===== config.mk =====
export PLATFORM = ihp-sg13g2
export DESIGN_NAME = systolic_feeder
export DESIGN_NICKNAME = d
export VERILOG_FILES = /design/src/rtl/systolic_pkg.sv /design/src/rtl/skew_lane.sv /design/src/rtl/systolic_feeder.sv
export SDC_FILE = /design/constraint.sdc
export NUM_CORES = 1
export LEC_CHECK = 0
export BUFFER_PORTS_ARGS = -buffer_cell sg13g2_buf_2
export CORE_ASPECT_RATIO = 0.75
export CORE_MARGIN = 17
export CORE_UTILIZATION = 40
export CTS_CLUSTER_DIAMETER = 80
export CTS_CLUSTER_SIZE = 8
export DETAILED_ROUTE_END_ITERATION = 6
export SLEW_MARGIN = 20
export SYNTH_ARGS = -nofsm -noshare
export SYNTH_HDL_FRONTEND = slang
export SYNTH_SLANG_ARGS = --single-unit

===== constraint.sdc =====
create_clock -name clk -period 1.4 [get_ports clk]
set_input_delay 0.07 -clock clk [delete_from_list [all_inputs] [get_ports clk]]
set_output_delay 0.07 -clock clk [all_outputs]
set_load 0.005 [all_outputs]

===== src/rtl/systolic_pkg.sv =====
// Shared constants and state encoding for the systolic edge feeder.
// Imported by systolic_feeder and skew_lane.
package systolic_pkg;

  localparam int N  = 3;
  localparam int DW = 32;
  localparam int NE = N * N;
  localparam int TW = 3;

  localparam logic [TW-1:0] T_LAST = TW'(2 * N - 2);

  typedef enum logic [1:0] {
    S_IDLE,
    S_FEED,
    S_FLUSH,
    S_DONE
  } state_e;

endpackage


===== src/rtl/skew_lane.sv =====
// One skewed stream lane: picks element (t - idx) of a row/column.
// Ports: idx_i lane index, t_i feed counter, e*_i elements, elem_o out.
module skew_lane
  import systolic_pkg::*;
(
  input  logic [1:0]    idx_i,
  input  logic [TW-1:0] t_i,
  input  logic [DW-1:0] e0_i,
  input  logic [DW-1:0] e1_i,
  input  logic [DW-1:0] e2_i,
  output logic [DW-1:0] elem_o
);

  logic [TW-1:0] idx_w;
  logic [TW-1:0] k;

  assign idx_w = {1'b0, idx_i};
  assign k     = t_i - idx_w;

  // Slots before the lane's delay or past its 3 elements are padding.
  always_comb begin
    elem_o = '0;
    if (t_i >= idx_w) begin
      unique case (k)
        3'd0:    elem_o = e0_i;
        3'd1:    elem_o = e1_i;
        3'd2:    elem_o = e2_i;
        default: elem_o = '0;
      endcase
    end
  end

endmodule


===== src/rtl/systolic_feeder.sv =====
// Stores A/B operands and drives the skewed west/north streams.
// Ports: load handshake, start, busy/out_valid/done, 3 west + 3 north.
module systolic_feeder
  import systolic_pkg::*;
#(
  parameter int FLUSH = 4
) (
  input  logic          clk,
  input  logic          rst,
  input  logic          load_valid,
  output logic          load_ready,
  input  logic          load_sel,
  input  logic [3:0]    load_addr,
  input  logic [DW-1:0] load_data,
  input  logic          start,
  output logic          busy,
  output logic          out_valid,
  output logic [DW-1:0] inp_west0,
  output logic [DW-1:0] inp_west3,
  output logic [DW-1:0] inp_west6,
  output logic [DW-1:0] inp_north0,
  output logic [DW-1:0] inp_north1,
  output logic [DW-1:0] inp_north2,
  output logic          done
);

  localparam int FW = (FLUSH > 1) ? $clog2(FLUSH) : 1;
  localparam logic [FW-1:0] F_LAST =
    FW'((FLUSH > 0) ? FLUSH - 1 : 0);

  state_e        state_q;
  logic [TW-1:0] t_q;
  logic [FW-1:0] f_q;
  logic          busy_q;
  logic          done_q;
  logic          valid_q;

  logic [DW-1:0] a_q  [NE];
  logic [DW-1:0] b_q  [NE];
  logic [DW-1:0] ws_q [N];
  logic [DW-1:0] ns_q [N];
  logic [DW-1:0] west [N];
  logic [DW-1:0] north[N];

  logic          wr_en;

  // busy_q also covers the done cycle, so a start or load
  // arriving alongside done is refused like any busy cycle.
  assign load_ready = ~busy_q;
  assign wr_en      = load_valid & ~busy_q;

  always_ff @(posedge clk) begin
    if (rst) begin
      for (int e = 0; e < NE; e++) begin
        a_q[e] <= '0;
        b_q[e] <= '0;
      end
    end else if (wr_en) begin
      for (int e = 0; e < NE; e++) begin
        if (load_addr == 4'(e)) begin
          if (load_sel) b_q[e] <= load_data;
          else          a_q[e] <= load_data;
        end
      end
    end
  end

  for (genvar i = 0; i < N; i++) begin : g_lane
    skew_lane u_west (
      .idx_i  (2'(i)),
      .t_i    (t_q),
      .e0_i   (a_q[i*N+0]),
      .e1_i   (a_q[i*N+1]),
      .e2_i   (a_q[i*N+2]),
      .elem_o (west[i])
    );
    skew_lane u_north (
      .idx_i  (2'(i)),
      .t_i    (t_q),
      .e0_i   (b_q[0*N+i]),
      .e1_i   (b_q[1*N+i]),
      .e2_i   (b_q[2*N+i]),
      .elem_o (north[i])
    );
  end

  // Streams are captured during each FEED cycle, so they appear
  // one cycle after the state; done is delayed the same way.
  always_ff @(posedge clk) begin
    if (rst) begin
      state_q <= S_IDLE;
      t_q     <= '0;
      f_q     <= '0;
      busy_q  <= 1'b0;
      done_q  <= 1'b0;
      valid_q <= 1'b0;
      for (int k = 0; k < N; k++) begin
        ws_q[k] <= '0;
        ns_q[k] <= '0;
      end
    end else begin
      valid_q <= 1'b0;
      done_q  <= 1'b0;
      for (int k = 0; k < N; k++) begin
        ws_q[k] <= '0;
        ns_q[k] <= '0;
      end
      unique case (state_q)
        S_IDLE: begin
          if (start && !busy_q) begin
            state_q <= S_FEED;
            t_q     <= '0;
            busy_q  <= 1'b1;
          end else begin
            busy_q  <= 1'b0;
          end
        end
        S_FEED: begin
          valid_q <= 1'b1;
          for (int k = 0; k < N; k++) begin
            ws_q[k] <= west[k];
            ns_q[k] <= north[k];
          end
          if (t_q == T_LAST) begin
            f_q <= '0;
            if (FLUSH == 0) state_q <= S_DONE;
            else            state_q <= S_FLUSH;
          end else begin
            t_q <= t_q + 1'b1;
          end
        end
        S_FLUSH: begin
          if (f_q == F_LAST) state_q <= S_DONE;
          else               f_q <= f_q + 1'b1;
        end
        S_DONE: begin
          done_q  <= 1'b1;
          state_q <= S_IDLE;
        end
      endcase
    end
  end

  assign busy       = busy_q;
  assign done       = done_q;
  assign out_valid  = valid_q;
  assign inp_west0  = ws_q[0];
  assign inp_west3  = ws_q[1];
  assign inp_west6  = ws_q[2];
  assign inp_north0 = ns_q[0];
  assign inp_north1 = ns_q[1];
  assign inp_north2 = ns_q[2];

endmodule


# [Word-level counts from Yosys, hierarchy flattened]
# Memory sizes are Yosys's and may differ from the RTL's.
# Cells that the tools add are included.
[word_totals] input_bits=41 reg_bits=10 memories=4 elab_cells=219 out_inout_bits=196 ramBits=768
[op_classes] n_eq_ne=24 n_lt_le_gt_ge=3 addsub=4 mux=134 n_reduce_logical=12 bitwise=32
[mem_list] name="a_q" words=9 width=32 read_ports=9 rd_ports_with_merged_regs=0 write_ports=9 line_no="systolic_feeder.sv:38" text="logic [DW-1:0] a_q [NE];"
[mem_list] name="b_q" words=9 width=32 read_ports=9 rd_ports_with_merged_regs=0 write_ports=9 line_no="systolic_feeder.sv:39" text="logic [DW-1:0] b_q [NE];"
[mem_list] name="ns_q" words=3 width=32 read_ports=3 rd_ports_with_merged_regs=0 write_ports=3 line_no="systolic_feeder.sv:41" text="logic [DW-1:0] ns_q [N];"
[mem_list] name="ws_q" words=3 width=32 read_ports=3 rd_ports_with_merged_regs=0 write_ports=3 line_no="systolic_feeder.sv:40" text="logic [DW-1:0] ws_q [N];"
[ops] cell="$mux W32" n=36
[ops] cell="$pmux W32 S3" n=6
[ops] cell="$mux W1" n=82
[ops] cell="$or A1 B1 Y1" n=30
[ops] cell="$eq A4 B3 Y1 const B" n=4
[ops] cell="$mux W2" n=5
[ops] cell="$ne A2 B2 Y1 const B" n=5
[ops] cell="$eq A3 B1 Y1 const B" n=3
[ops] cell="$eq A3 B2 Y1 const B" n=3
[ops] cell="$logic_not A3 Y1" n=3
[ops] cell="$reduce_and A3 Y1" n=3
[ops] cell="$eq A4 B2 Y1 const B" n=2
[ops] cell="$pmux W2 S4" n=1
[ops] cell="$eq A2 B2 Y1 const B" n=3
[ops] cell="$ge A3 B1 Y1 const B" n=2
[ops] cell="$mux W3" n=2
[ops] cell="$pmux W3 S2" n=1
[ops] cell="$eq A4 B1 Y1 const B" n=1
[ops] cell="$eq A4 B4 Y1 const B" n=1
[ops] cell="$logic_not A4 Y1" n=1
[ops] cell="$pmux W2 S2" n=1
[ops] cell="$reduce_bool A2 Y1" n=2
[ops] cell="$add A3 B1 Y3 const B" n=1
[ops] cell="$eq A3 B3 Y1 const B" n=1
[ops] cell="other kinds (10)" n=10

# [Depth between registers and ports, before layout]
# Gate-level depths: netlist of the first run.
[depth] word_depth=6 mapped_depth=9 ltp_nobuf=4

# [Hierarchy]
# A second synthesis of the first run with hierarchy kept.
[hier_totals] cells_unflattened=3228 hier_area_um2=68068.7
[modules_own_cells] module="systolic_feeder" cells_each=2058 seq_area_each_um2=38113.3 area_per_inst_um2=56409.5 instances=1
[modules_own_cells] module="skew_lane" cells_each=195 seq_area_each_um2=0.0 area_per_inst_um2=1943.2 instances=6

# [Worst setup path after synthesis of the first run]
# No wires, ideal clock.
[synth_timing] path_kind="register -> register" start="reg busy_q (netlist: busy)" end="mem a_q[4][4] (netlist: a_q[0][132])" path_buffers=4 period_less_slack_ns=1.118 path_stages_with_launch=9 setup_ns=0.122 arrival_ns=0.996 path_slack_ns=0.282 t_required_ns=1.278 path_cell_list="dfrbpq_1 buf_8 nand2b_1 nor3_1 buf_4 a21o_1 buf_8 buf_8 mux2_1"
[synth_rtl] item="start, declared" line_no="systolic_feeder.sv:34" text="logic busy_q;"
[synth_rtl] item="start signal, assigned" line_no="systolic_feeder.sv:94" text="busy_q <= 1'b0;"
[synth_rtl] item="start signal, assigned" line_no="systolic_feeder.sv:113" text="busy_q <= 1'b1;"
[synth_rtl] item="start signal, assigned" line_no="systolic_feeder.sv:115" text="busy_q <= 1'b0;"
[synth_rtl] item="end, declared" line_no="systolic_feeder.sv:38"

==> flow_summary.toml, run 1 <==
[global_routing]
grt_pass1_wl_um = 175000
grt_overflow = 0
grt_pass1_vias = 23000
use_metal2_pct = 17.9
grtUsagemetal4_pct = 0.0958
grt.total_usage_pct = 8.20
grt_start_max_net_pins = 17
metal3_usage_pct = 15.0
grt_most_used_layer = "Metal2"
antenna_found_initial = 0

[status]
violations = "max-fanout violations"
status = "complete, but fails checks"

[timing]
max_freq_ghz = 0.741
drv_fanout = 1
finalSetupViolations = 0
period_share_pct = 96.4
fin_worst_skew_ns = 0.0139
relSlewSlack_pct = 81.2
min_period_ns = 1.35
worst_slack_ns = 0.0500
hold_violations = 0
drv_slew = 0
tightest_slew_ns = 0.470
grt_setup_unrepaired = "true"

[route]
drcViolationCount = 0
drt_first_pass_iters = 5
drt_iter0_markers = 797
routedWlPerCell_um = 30.8
via_per_inst = 5.40
ant_nets = 0
wl_metal4_um = 1350
route.metal3.wl_um = 58800
detailroute.via_count = 20700
wl_um = 118000
wl_metal2_um = 58100

[clocking]
clockRootBuffer = "buf_16"
clock_sinks = 778
numCtsBuffers = 117
clk_pin_slew_ns = 0.03
clk_path_buf_depth = 3
insertion_delay_ns = 0.36
htreeDepth = 4
tritoncts = "built"

[place]
dp_slack_ns = 0.0219
io_buffers = 236
dp_cells = 3671
dpl.hpwl_um = 89400
place_congestion = 0.498

[floorplan]
n_tap_cell = 0
core_area_um2 = 153000
initial_utilization_pct = 40.7
die_x_um = 490
fp.dieH_um = 376
design.die.area_um2 = 184000
rows = 89
io_pins = 237

[setup_path]
worstSetupPathType = "flip-flop to flip-flop"
required_ns = 1.64
setup.worst_path.end_class = "flip-flop"
start_kind = "flip-flop"
critical_path_peak_fanout = 8
crit_arrival_ns = 1.59

[synth]
ys_seq_area_share_pct = 61.2
syn_area_um2 = 62200
yosysWarnings = 3
avgSynthCellArea_um2 = 24.4
synth_cells = 2546
synth.distinct_cells = 31
ys_seq_elements = 778

[cells_and_area]
drive_gt1_share_pct = 16.0
nFillCells = 8252
area_growth_pct = 22.4
nets = 3868
stdcell_count = 3844

[power]
ir_worst_vdd_uv = 18600
p_per_area_nw_per_um2 = 701
power_leakage_nw = 5320

[min_path]
hp-class = "input pin to flip-flop"

[flow_run]
drv_cap = 0
==> cell usage after synthesis <==
master | n | area (µm²)
dfrbpq_1 | 778 | 38100
mux2_1 | 704 | 12800
nor2_1 | 230 | 1670
a22oi_1 | 193 | 2090
inv_1 | 106 | 577
buf_8 | 92 | 2170
buf_4 | 90 | 1310
o21ai_1 | 70 | 635
nand2_1 | 67 | 486
buf_2 | 47 | 426
buf_1 | 38 | 276
nand3_1 | 38 | 345
nor4_2 | 28 | 610
a21oi_1 | 22 | 200
nor2b_1 | 6 | 54.4
nor3_1 | 6 | 54.4
nor4_1 | 6 | 65.3
buf_16 | 3 | 136
nand2b_1 | 3 | 27.2
or2_1 | 3 | 27.2
a21o_1 | 2 | 25.4
and2_1 | 2 | 18.1
nand3b_1 | 2 | 25.4
nor2_2 | 2 | 21.8
nor3_2 | 2 | 32.7
a221oi_1 | 1 | 14.5
and4_1 | 1 | 14.5
nand2_2 | 1 | 10.9
nor2b_2 | 1 | 12.7
or3_1 | 1 | 12.7
tiehi | 1 | 7.26
==> path summary, 6_finish.rpt <==
| check | from | endpoint | slack (ns) | cells past startpoint |
|---|---|---|---|---|
| worst max register to register | busy$_SDFFE_PP0P_ | b_q[0][227]$_DFFE_PP_ | 0.05 | 7 |
| worst min register to register | a_q[0][277]$_DFFE_PP_ | a_q[0][277]$_DFFE_PP_ | 0.30 | 2 |
| worst max-delay path | busy$_SDFFE_PP0P_ | b_q[0][227]$_DFFE_PP_ | 0.05 | 7 |
| worst min-delay path | rst | t_q[1]$_SDFFE_PP0P_ | 0.08 | 3 |
==> where the power goes <==
| group | switching, mW | internal, mW |
|---|---|---|
| clock | 6.77 | 13.6 |
| sequential | 0.127 | 30.6 |
| combinational | 1.24 | 1.04 |
| total | 8.14 | 45.3 |
==> routing by layer <==
layer / vias to the layer above / share of wire (%)
Metal1: 11200 / -
Metal2: 9306 / 49
Metal3: 186 / 50
Metal4: 6 / 1.1
Metal5: - / 0.047
==> cells by family after synthesis <==
| logic type | Yosys count | share of synthesized area [%] |
|---|---|---|
| DFF | 778 | 61.2 |
| muxes | 704 | 20.5 |
| and+or+nand+nor | 399 | 5.60 |
| buffers and inverters | 376 | 7.86 |
| AOI/OAI and AO/OA | 288 | 4.77 |
| other | 1 | 0.0117 |
==> through the flow <==
stage | cell area [µm²] | power, mW | TNS [ns] | utilization, % | hold WS (ns)
after floorplan | 67900 | 32.7 | 0 | - | 0.166
after global placement | 69500 | 33.2 | -0.00692 | 45.4 | 0.268
after detailed placement | 69500 | 33.2 | 0 | 45.4 | 0.276
after CTS | 76000 | 53.6 | 0 | 49.7 | 0.00309
after global routing | 76200 | 54.7 | -0.0185 | 49.8 | 0.0305
final | 76200 | 53.4 | 0 | 49.8 | 0.0801
==> worst max-delay path: stages, from the launching register on <==
cell	delay (ns)
dfrbpq_1	0.23
nand3b_1	0.17
buf_2	0.16
buf_2	0.14
buf_4	0.13
nor4_2	0.09
buf_2	0.18
mux2_1	0.13
==> cell type report <==
| type | instances | area, µm² | area share [%] |
|---|---|---|---|
| Antenna cell | 1 | 5.44 | 0.00714 |
| Clock buffer | 133 | 5970 | 7.83 |
| Clock inverter | 2 | 21.8 | 0.0286 |
| Inverter | 106 | 577 | 0.757 |
| Multi-Input combinational cell | 1391 | 19300 | 25.3 |
| Sequential cell | 778 | 38100 | 50.0 |
| Tie cell | 778 | 5650 | 7.41 |
| Timing Repair Buffer | 655 | 6580 | 8.64 |
==> layout by cell type (no fill, tap or decap), drive strengths merged, types with 3 or more instances in the layout <==
master / count
nand3: 38
nor2: 232
buf: 756
tiehi: 778
dlygate4sd3: 32
nor2b: 7
or2: 3
mux2: 704
o21ai: 70
nand2: 68
nor3: 8
a22oi: 193
nor4: 34
inv: 108
nand2b: 3
dfrbpq: 778
a21oi: 22
==> timing repair <==
item | CTS | global route
pin swaps | 0 | 1
gates resized for setup | 1 | 36
setup buffers | 0 | 5
setup endpoints to repair | 1 | 309
hold buffers | 32 | 0
hold endpoints to repair | 64 | 0
==> state kept, by name, summed over array words and instances, names as in the netlist <==
signal and count:
a_q 288, ns_q 96, out_valid 1, b_q 288, state_q 2, ws_q 96
done 1, busy 1, f_q 2, t_q 3
Note: power is estimated with default switching activity, not from simulation.
==> run 2: changes to the inputs <==
--- a/config.mk
+++ b/config.mk
@@ -12,6 +12,7 @@
 export CTS_CLUSTER_DIAMETER = 80
 export CTS_CLUSTER_SIZE = 8
 export DETAILED_ROUTE_END_ITERATION = 6
+export REMOVE_ABC_BUFFERS = 1
 export SLEW_MARGIN = 20
 export SYNTH_ARGS = -nofsm -noshare
 export SYNTH_HDL_FRONTEND = slang
==> run 2 against run 1 <==
Against the previous run: largest cell class unchanged; sequential share of layout area shrank 0.051 points; the run still ends with max-fanout violations unresolved; combinational power is 2% higher; sequential power is essentially flat; cell area hardly changed; first-iteration DRC count decreased by 8.7%; worst setup slack improved by 0.041 ns.
==> flow_summary.toml, run 2 (synthesis results as in run 1) <==
[route]
wl_metal2_um = 58300
drt_first_pass_iters = 5
routedWlPerCell_um = 31.3
detailroute.via_count = 20600
drcViolationCount = 0
drt_iter0_markers = 728
route.metal3.wl_um = 61700
wl_metal4_um = 628
ant_nets = 0
via_per_inst = 5.36
wl_um = 121000

[timing]
tightest_slew_ns = 0.391
whs_ns = 0.106
drv_slew = 0
worst_slack_ns = 0.0908
period_share_pct = 93.5
fin_worst_skew_ns = 0.0139
grt_setup_unrepaired = "false"
drv_fanout = 1
hold_violations = 0
finalSetupViolations = 0
tns_ns = 0
relSlewSlack_pct = 84.4
max_freq_ghz = 0.764
min_period_ns = 1.31

[place]
io_buffers = 236
place_area_um2 = 69600
place_congestion = 0.504
dp_slack_ns = -0.0316
dpl.hpwl_um = 91700

[setup_path]
critPathTopFamily = "buffers and inverters"
slowest_delay_ns = 0.39
critPathBufInv = 6
crit_arrival_ns = 1.54
critical_path_peak_fanout = 8
required_ns = 1.63
worstSetupPathType = "input pin to flip-flop"
setup.worst_path.end_class = "flip-flop"
slowest_stage = "dlygate4sd3_1"
path_cells = "dlygate4sd3_1, buf_2, nor2_1, buf_8, buf_4, buf_1, nand3_1, nor2_1, buf_1, mux2_1"
start_kind = "input pin"

[flow_run]
drv_cap = 0

[cells_and_area]
area_growth_pct = 22.5
drive_gt1_share_pct = 16.0
final_cell_area_um2 = 76300
nets = 3878
layout_common_cells = "dfrbpq_1, tiehi, mux2_1"
nFillCells = 8257
reg.largest.list = "a_q (288), b_q (288)"

[global_routing]
grt.total_usage_pct = 8.38
grt_pass1_vias = 23100
antenna_found_initial = 0
grt_start_max_net_pins = 17
grt_overflow = 0
grt_pass1_wl_um = 178000

[power]
p_per_area_nw_per_um2 = 700
ir_worst_vdd_uv = 33000
power_leakage_nw = 5320

[floorplan]
n_tap_cell = 0
design.die.area_um2 = 184000
io_pins = 237
core_area_um2 = 153000
initial_utilization_pct = 40.7
die_x_um = 490
rows = 89
fp.dieH_um = 376

[clocking]
numCtsBuffers = 116
htreeDepth = 4
insertion_delay_ns = 0.36
clk_pin_slew_ns = 0.03
clock_sinks = 778
clk_path_buf_depth = 3
tritoncts = "built"
clockRootBuffer = "buf_16"

[min_path]
hp-class = "input pin to flip-flop"

[status]
violations = "max-fanout violations"
status = "complete, but fails checks"
==> run 2: power breakdown <==
part           internal [mW]  switching, mW
logic                   1.05           1.27
clock network           13.5           6.82
registers               30.6          0.125
==> run 2: repair_timing <==
| item | in CTS | in global routing |
|---|---|---|
| hold buffers | 33 | 0 |
| pin swaps | 0 | 2 |
| gates resized for setup | 4 | 40 |
| hold endpoints to repair | 68 | 0 |
| endpoints found under the setup margin | 16 | 210 |
| setup buffers | 0 | 4 |
==> run 2: final timing paths <==
kind / start / to / slack (ns) / cells past startpoint
setup reg to reg: busy$_SDFFE_PP0P_ / a_q[0][130]$_DFFE_PP_ / 0.10 / 7
hold reg to reg: a_q[0][256]$_DFFE_PP_ / a_q[0][256]$_DFFE_PP_ / 0.30 / 2
setup / recovery: rst / a_q[0][85]$_DFFE_PP_ / 0.09 / 10
hold / removal: start / state_q[0]$_SDFFE_PP0P_ / 0.11 / 4
==> run 2: metrics by stage <==
stage                     util, %  cells  power, mW
after floorplan                 -   3053       32.5
after global placement       45.5   3682       33.2
after detailed placement     45.5   3682       33.2
after CTS                    49.7   3848       53.5
after global routing         49.8   3852       54.5
final                        49.8   3853       53.4
==> run 2: tightest hold or removal path: cells and delay by family <==
family / cells / cell delay, ns
AOI/OAI and AO/OA: 1 / 0.08
buffers and inverters: 1 / 0.06
and+or+nand+nor: 2 / 0.23
==> run 2: metal layers <==
metal   up-vias  global-route usage (%)  part of all wire, %
Metal1    11300                       -                    -
Metal2     9268                    17.6                   48
Metal3      103                    15.9                   51
Metal4        0                  0.0445                 0.52
Metal5        -                       0                    0
==> run 2: layout make-up <==
cell class | count | area [µm²] | area share (%)
Tie cell | 778 | 5650 | 7.40
Clock buffer | 130 | 5900 | 7.73
Timing Repair Buffer | 666 | 6740 | 8.84
Antenna cell | 1 | 5.44 | 0.00714
Inverter | 106 | 577 | 0.756
Multi-Input combinational cell | 1391 | 19300 | 25.3
Clock inverter | 3 | 27.2 | 0.0357
Sequential cell | 778 | 38100 | 50.0
==> run 3: changes to the inputs <==
--- a/config.mk
+++ b/config.mk
@@ -5,7 +5,8 @@
 export SDC_FILE = /design/constraint.sdc
 export NUM_CORES = 1
 export LEC_CHECK = 0
-export BUFFER_PORTS_ARGS = -buffer_cell sg13g2_buf_2
+export BUFFER_PORTS_ARGS = -buffer_cell sg13g2_buf_4
+export CAP_MARGIN = 15
 export CORE_ASPECT_RATIO = 0.75
 export CORE_MARGIN = 17
 export CORE_UTILIZATION = 40
==> run 3 against run 2 <==
Against the previous run: the flow still finishes with violations (max-fanout violations); cell area grew 1.8%; register-to-register slack barely moved; count of clock-buffer cells in the layout rose by 3; hold slack lost 0.013 ns; sequential power about the same; combinational power about the same; flip-flop and latch count stayed put; die area unchanged; utilization grew 0.90 points; power increased by 0.31%; global-route usage decreased by 0.075 points; sequential share of layout area decreased by 0.88 points; highest routed layer unchanged.
==> flow_summary.toml, run 3 (synthesis results as in run 1) <==
[power]
ir_worst_vdd_uv = 14500
power_leakage_nw = 5300
power_mw = 53.5
p_per_area_nw_per_um2 = 689

[setup_path]
r2r_start = "busy$_SDFFE_PP0P_"
worstSetupPathType = "flip-flop to flip-flop"
start_kind = "flip-flop"
slowest_delay_ns = 0.20
critPathMostFrequentCell = "buf_1"
crit_path_start = "busy$_SDFFE_PP0P_"
setup.worst_path.end_class = "flip-flop"
critical_path_peak_fanout = 7
required_ns = 1.64
critPathBufInv = 4
slowest_stage = "nor4_2"
crit_arrival_ns = 1.55
reg2reg_slack_ns = 0.09
path_cells = "nand3b_1, buf_4, buf_1, buf_1, nor4_2, buf_1, mux2_1"
r2r_cells = 7
r2r-end = "b_q[0][75]$_DFFE_PP_"
critPathTopFamily = "buffers and inverters"

[cells_and_area]
drive_gt1_share_pct = 16.3
reg.largest.list = "a_q (288), b_q (288)"
stdcell_count = 3852
final_cell_area_um2 = 77700
layout_common_cells = "dfrbpq_1, tiehi, mux2_1"
nets = 3874
area_growth_pct = 24.7
final_util_pct = 50.7

[place]
dp_slack_ns = 0.00319
place_area_um2 = 71000
io_buffers = 236
dpl.hpwl_um = 91300
dp_cells = 3679
place_congestion = 0.508

[clocking]
numCtsBuffers = 117
insertion_delay_ns = 0.36
clk_path_buf_depth = 3
clock_sinks = 778
tritoncts = "built"
clockRootBuffer = "buf_16"
clk_pin_slew_ns = 0.03
htreeDepth = 4

[min_path]
hold_depth = 4
hold_end = "busy$_SDFFE_PP0P_"
hp-class = "input pin to flip-flop"
min_from = "start"

[floorplan]
rows = 89
initial_utilization_pct = 40.7
die_x_um = 490
design.die.area_um2 = 184000
n_tap_cell = 0
io_pins = 237
core_area_um2 = 153000
fp.dieH_um = 376

[global_routing]
grt_pass1_wl_um = 177000
antenna_found_initial = 1
grt_overflow = 0
grt_start_max_net_pins = 17
grt_pass1_vias = 23100
grt.total_usage_pct = 8.31

[route]
route.metal3.wl_um = 60800
wl_metal4_um = 931
drt_first_pass_iters = 4
detailroute.via_count = 20800
drt_iter0_markers = 695
ant_nets = 0
wl_metal2_um = 57800
wl_um = 120000
drcViolationCount = 0
routedWlPerCell_um = 31.0
via_per_inst = 5.40

[timing]
period_share_pct = 93.7
relSlewSlack_pct = 88.6
min_period_ns = 1.31
whs_ns = 0.0930
tightest_slew_ns = 0.287
tns_ns = 0
fin_worst_skew_ns = 0.0109
max_freq_ghz = 0.762
hold_violations = 0
grt_setup_unrepaired = "false"
finalSetupViolations = 0
worst_slack_ns = 0.0876
drv_slew = 0
drv_fanout = 1

[flow_run]
drv_cap = 0

[status]
status = "complete, but fails checks"
violations = "max-fanout violations"
## run 3: cell count changes in the layout (fill, tap and decap cells not counted), sizes merged
cell	delta
antennanp	+2
buf	-2
inv	-1
## run 3: worst max-delay path by stage
stage                              to  cells past startpoint
3_5_place_dp    a_q[0][212]$_DFFE_PP_                      7
2_1_floorplan  ns_q[0][64]$_SDFF_PN0_                      3
3_3_place_gp    a_q[0][206]$_DFFE_PP_                      7
4_1_cts         a_q[0][214]$_DFFE_PP_                      7
5_1_grt        ws_q[0][17]$_SDFF_PN0_                      7
6_report         b_q[0][75]$_DFFE_PP_                      7
## run 3: repair_timing
item                                    4_1_cts  5_1_grt
pin swaps                                     0        2
gates resized for setup                       1       27
endpoints found under the setup margin        6      224
endpoints found under the hold margin        72        0
hold buffers                                 33        0
setup buffers                                 0        2
## run 3: area by class of cell
| type | instances | area, µm² |
|---|---|---|
| fillers | 8066 | 75400 |
| diodes | 3 | 16.3 |
| multi-input cells | 1391 | 19300 |
| clock inverters | 2 | 14.5 |
| repair buffers | 661 | 8030 |
| flip-flops and latches | 778 | 38100 |
| tie cells | 778 | 5650 |
| clock buffers | 133 | 5990 |
| inverters | 106 | 577 |
## run 3: layer usage
layer	part of all wire [%]	vias up	global-route usage, %
Metal1	-	11300	-
Metal5	0	-	0
Metal3	51	139	15.5
Metal2	48	9377	17.8
Metal4	0.78	0	0.0490
## run 3: worst min-delay path, stage by stage
cell	delay [ns]
buf_4	0.06
nor2b_1	0.08
nand3_1	0.11
a21oi_1	0.09
## run 3: report_power, final
group / internal (mW) / switching [mW] / total [mW]
Sequential: 30.6 / 0.123 / 30.7
Combinational: 1.08 / 1.26 / 2.34
Clock: 13.7 / 6.77 / 20.4
Total: 45.4 / 8.15 / 53.5
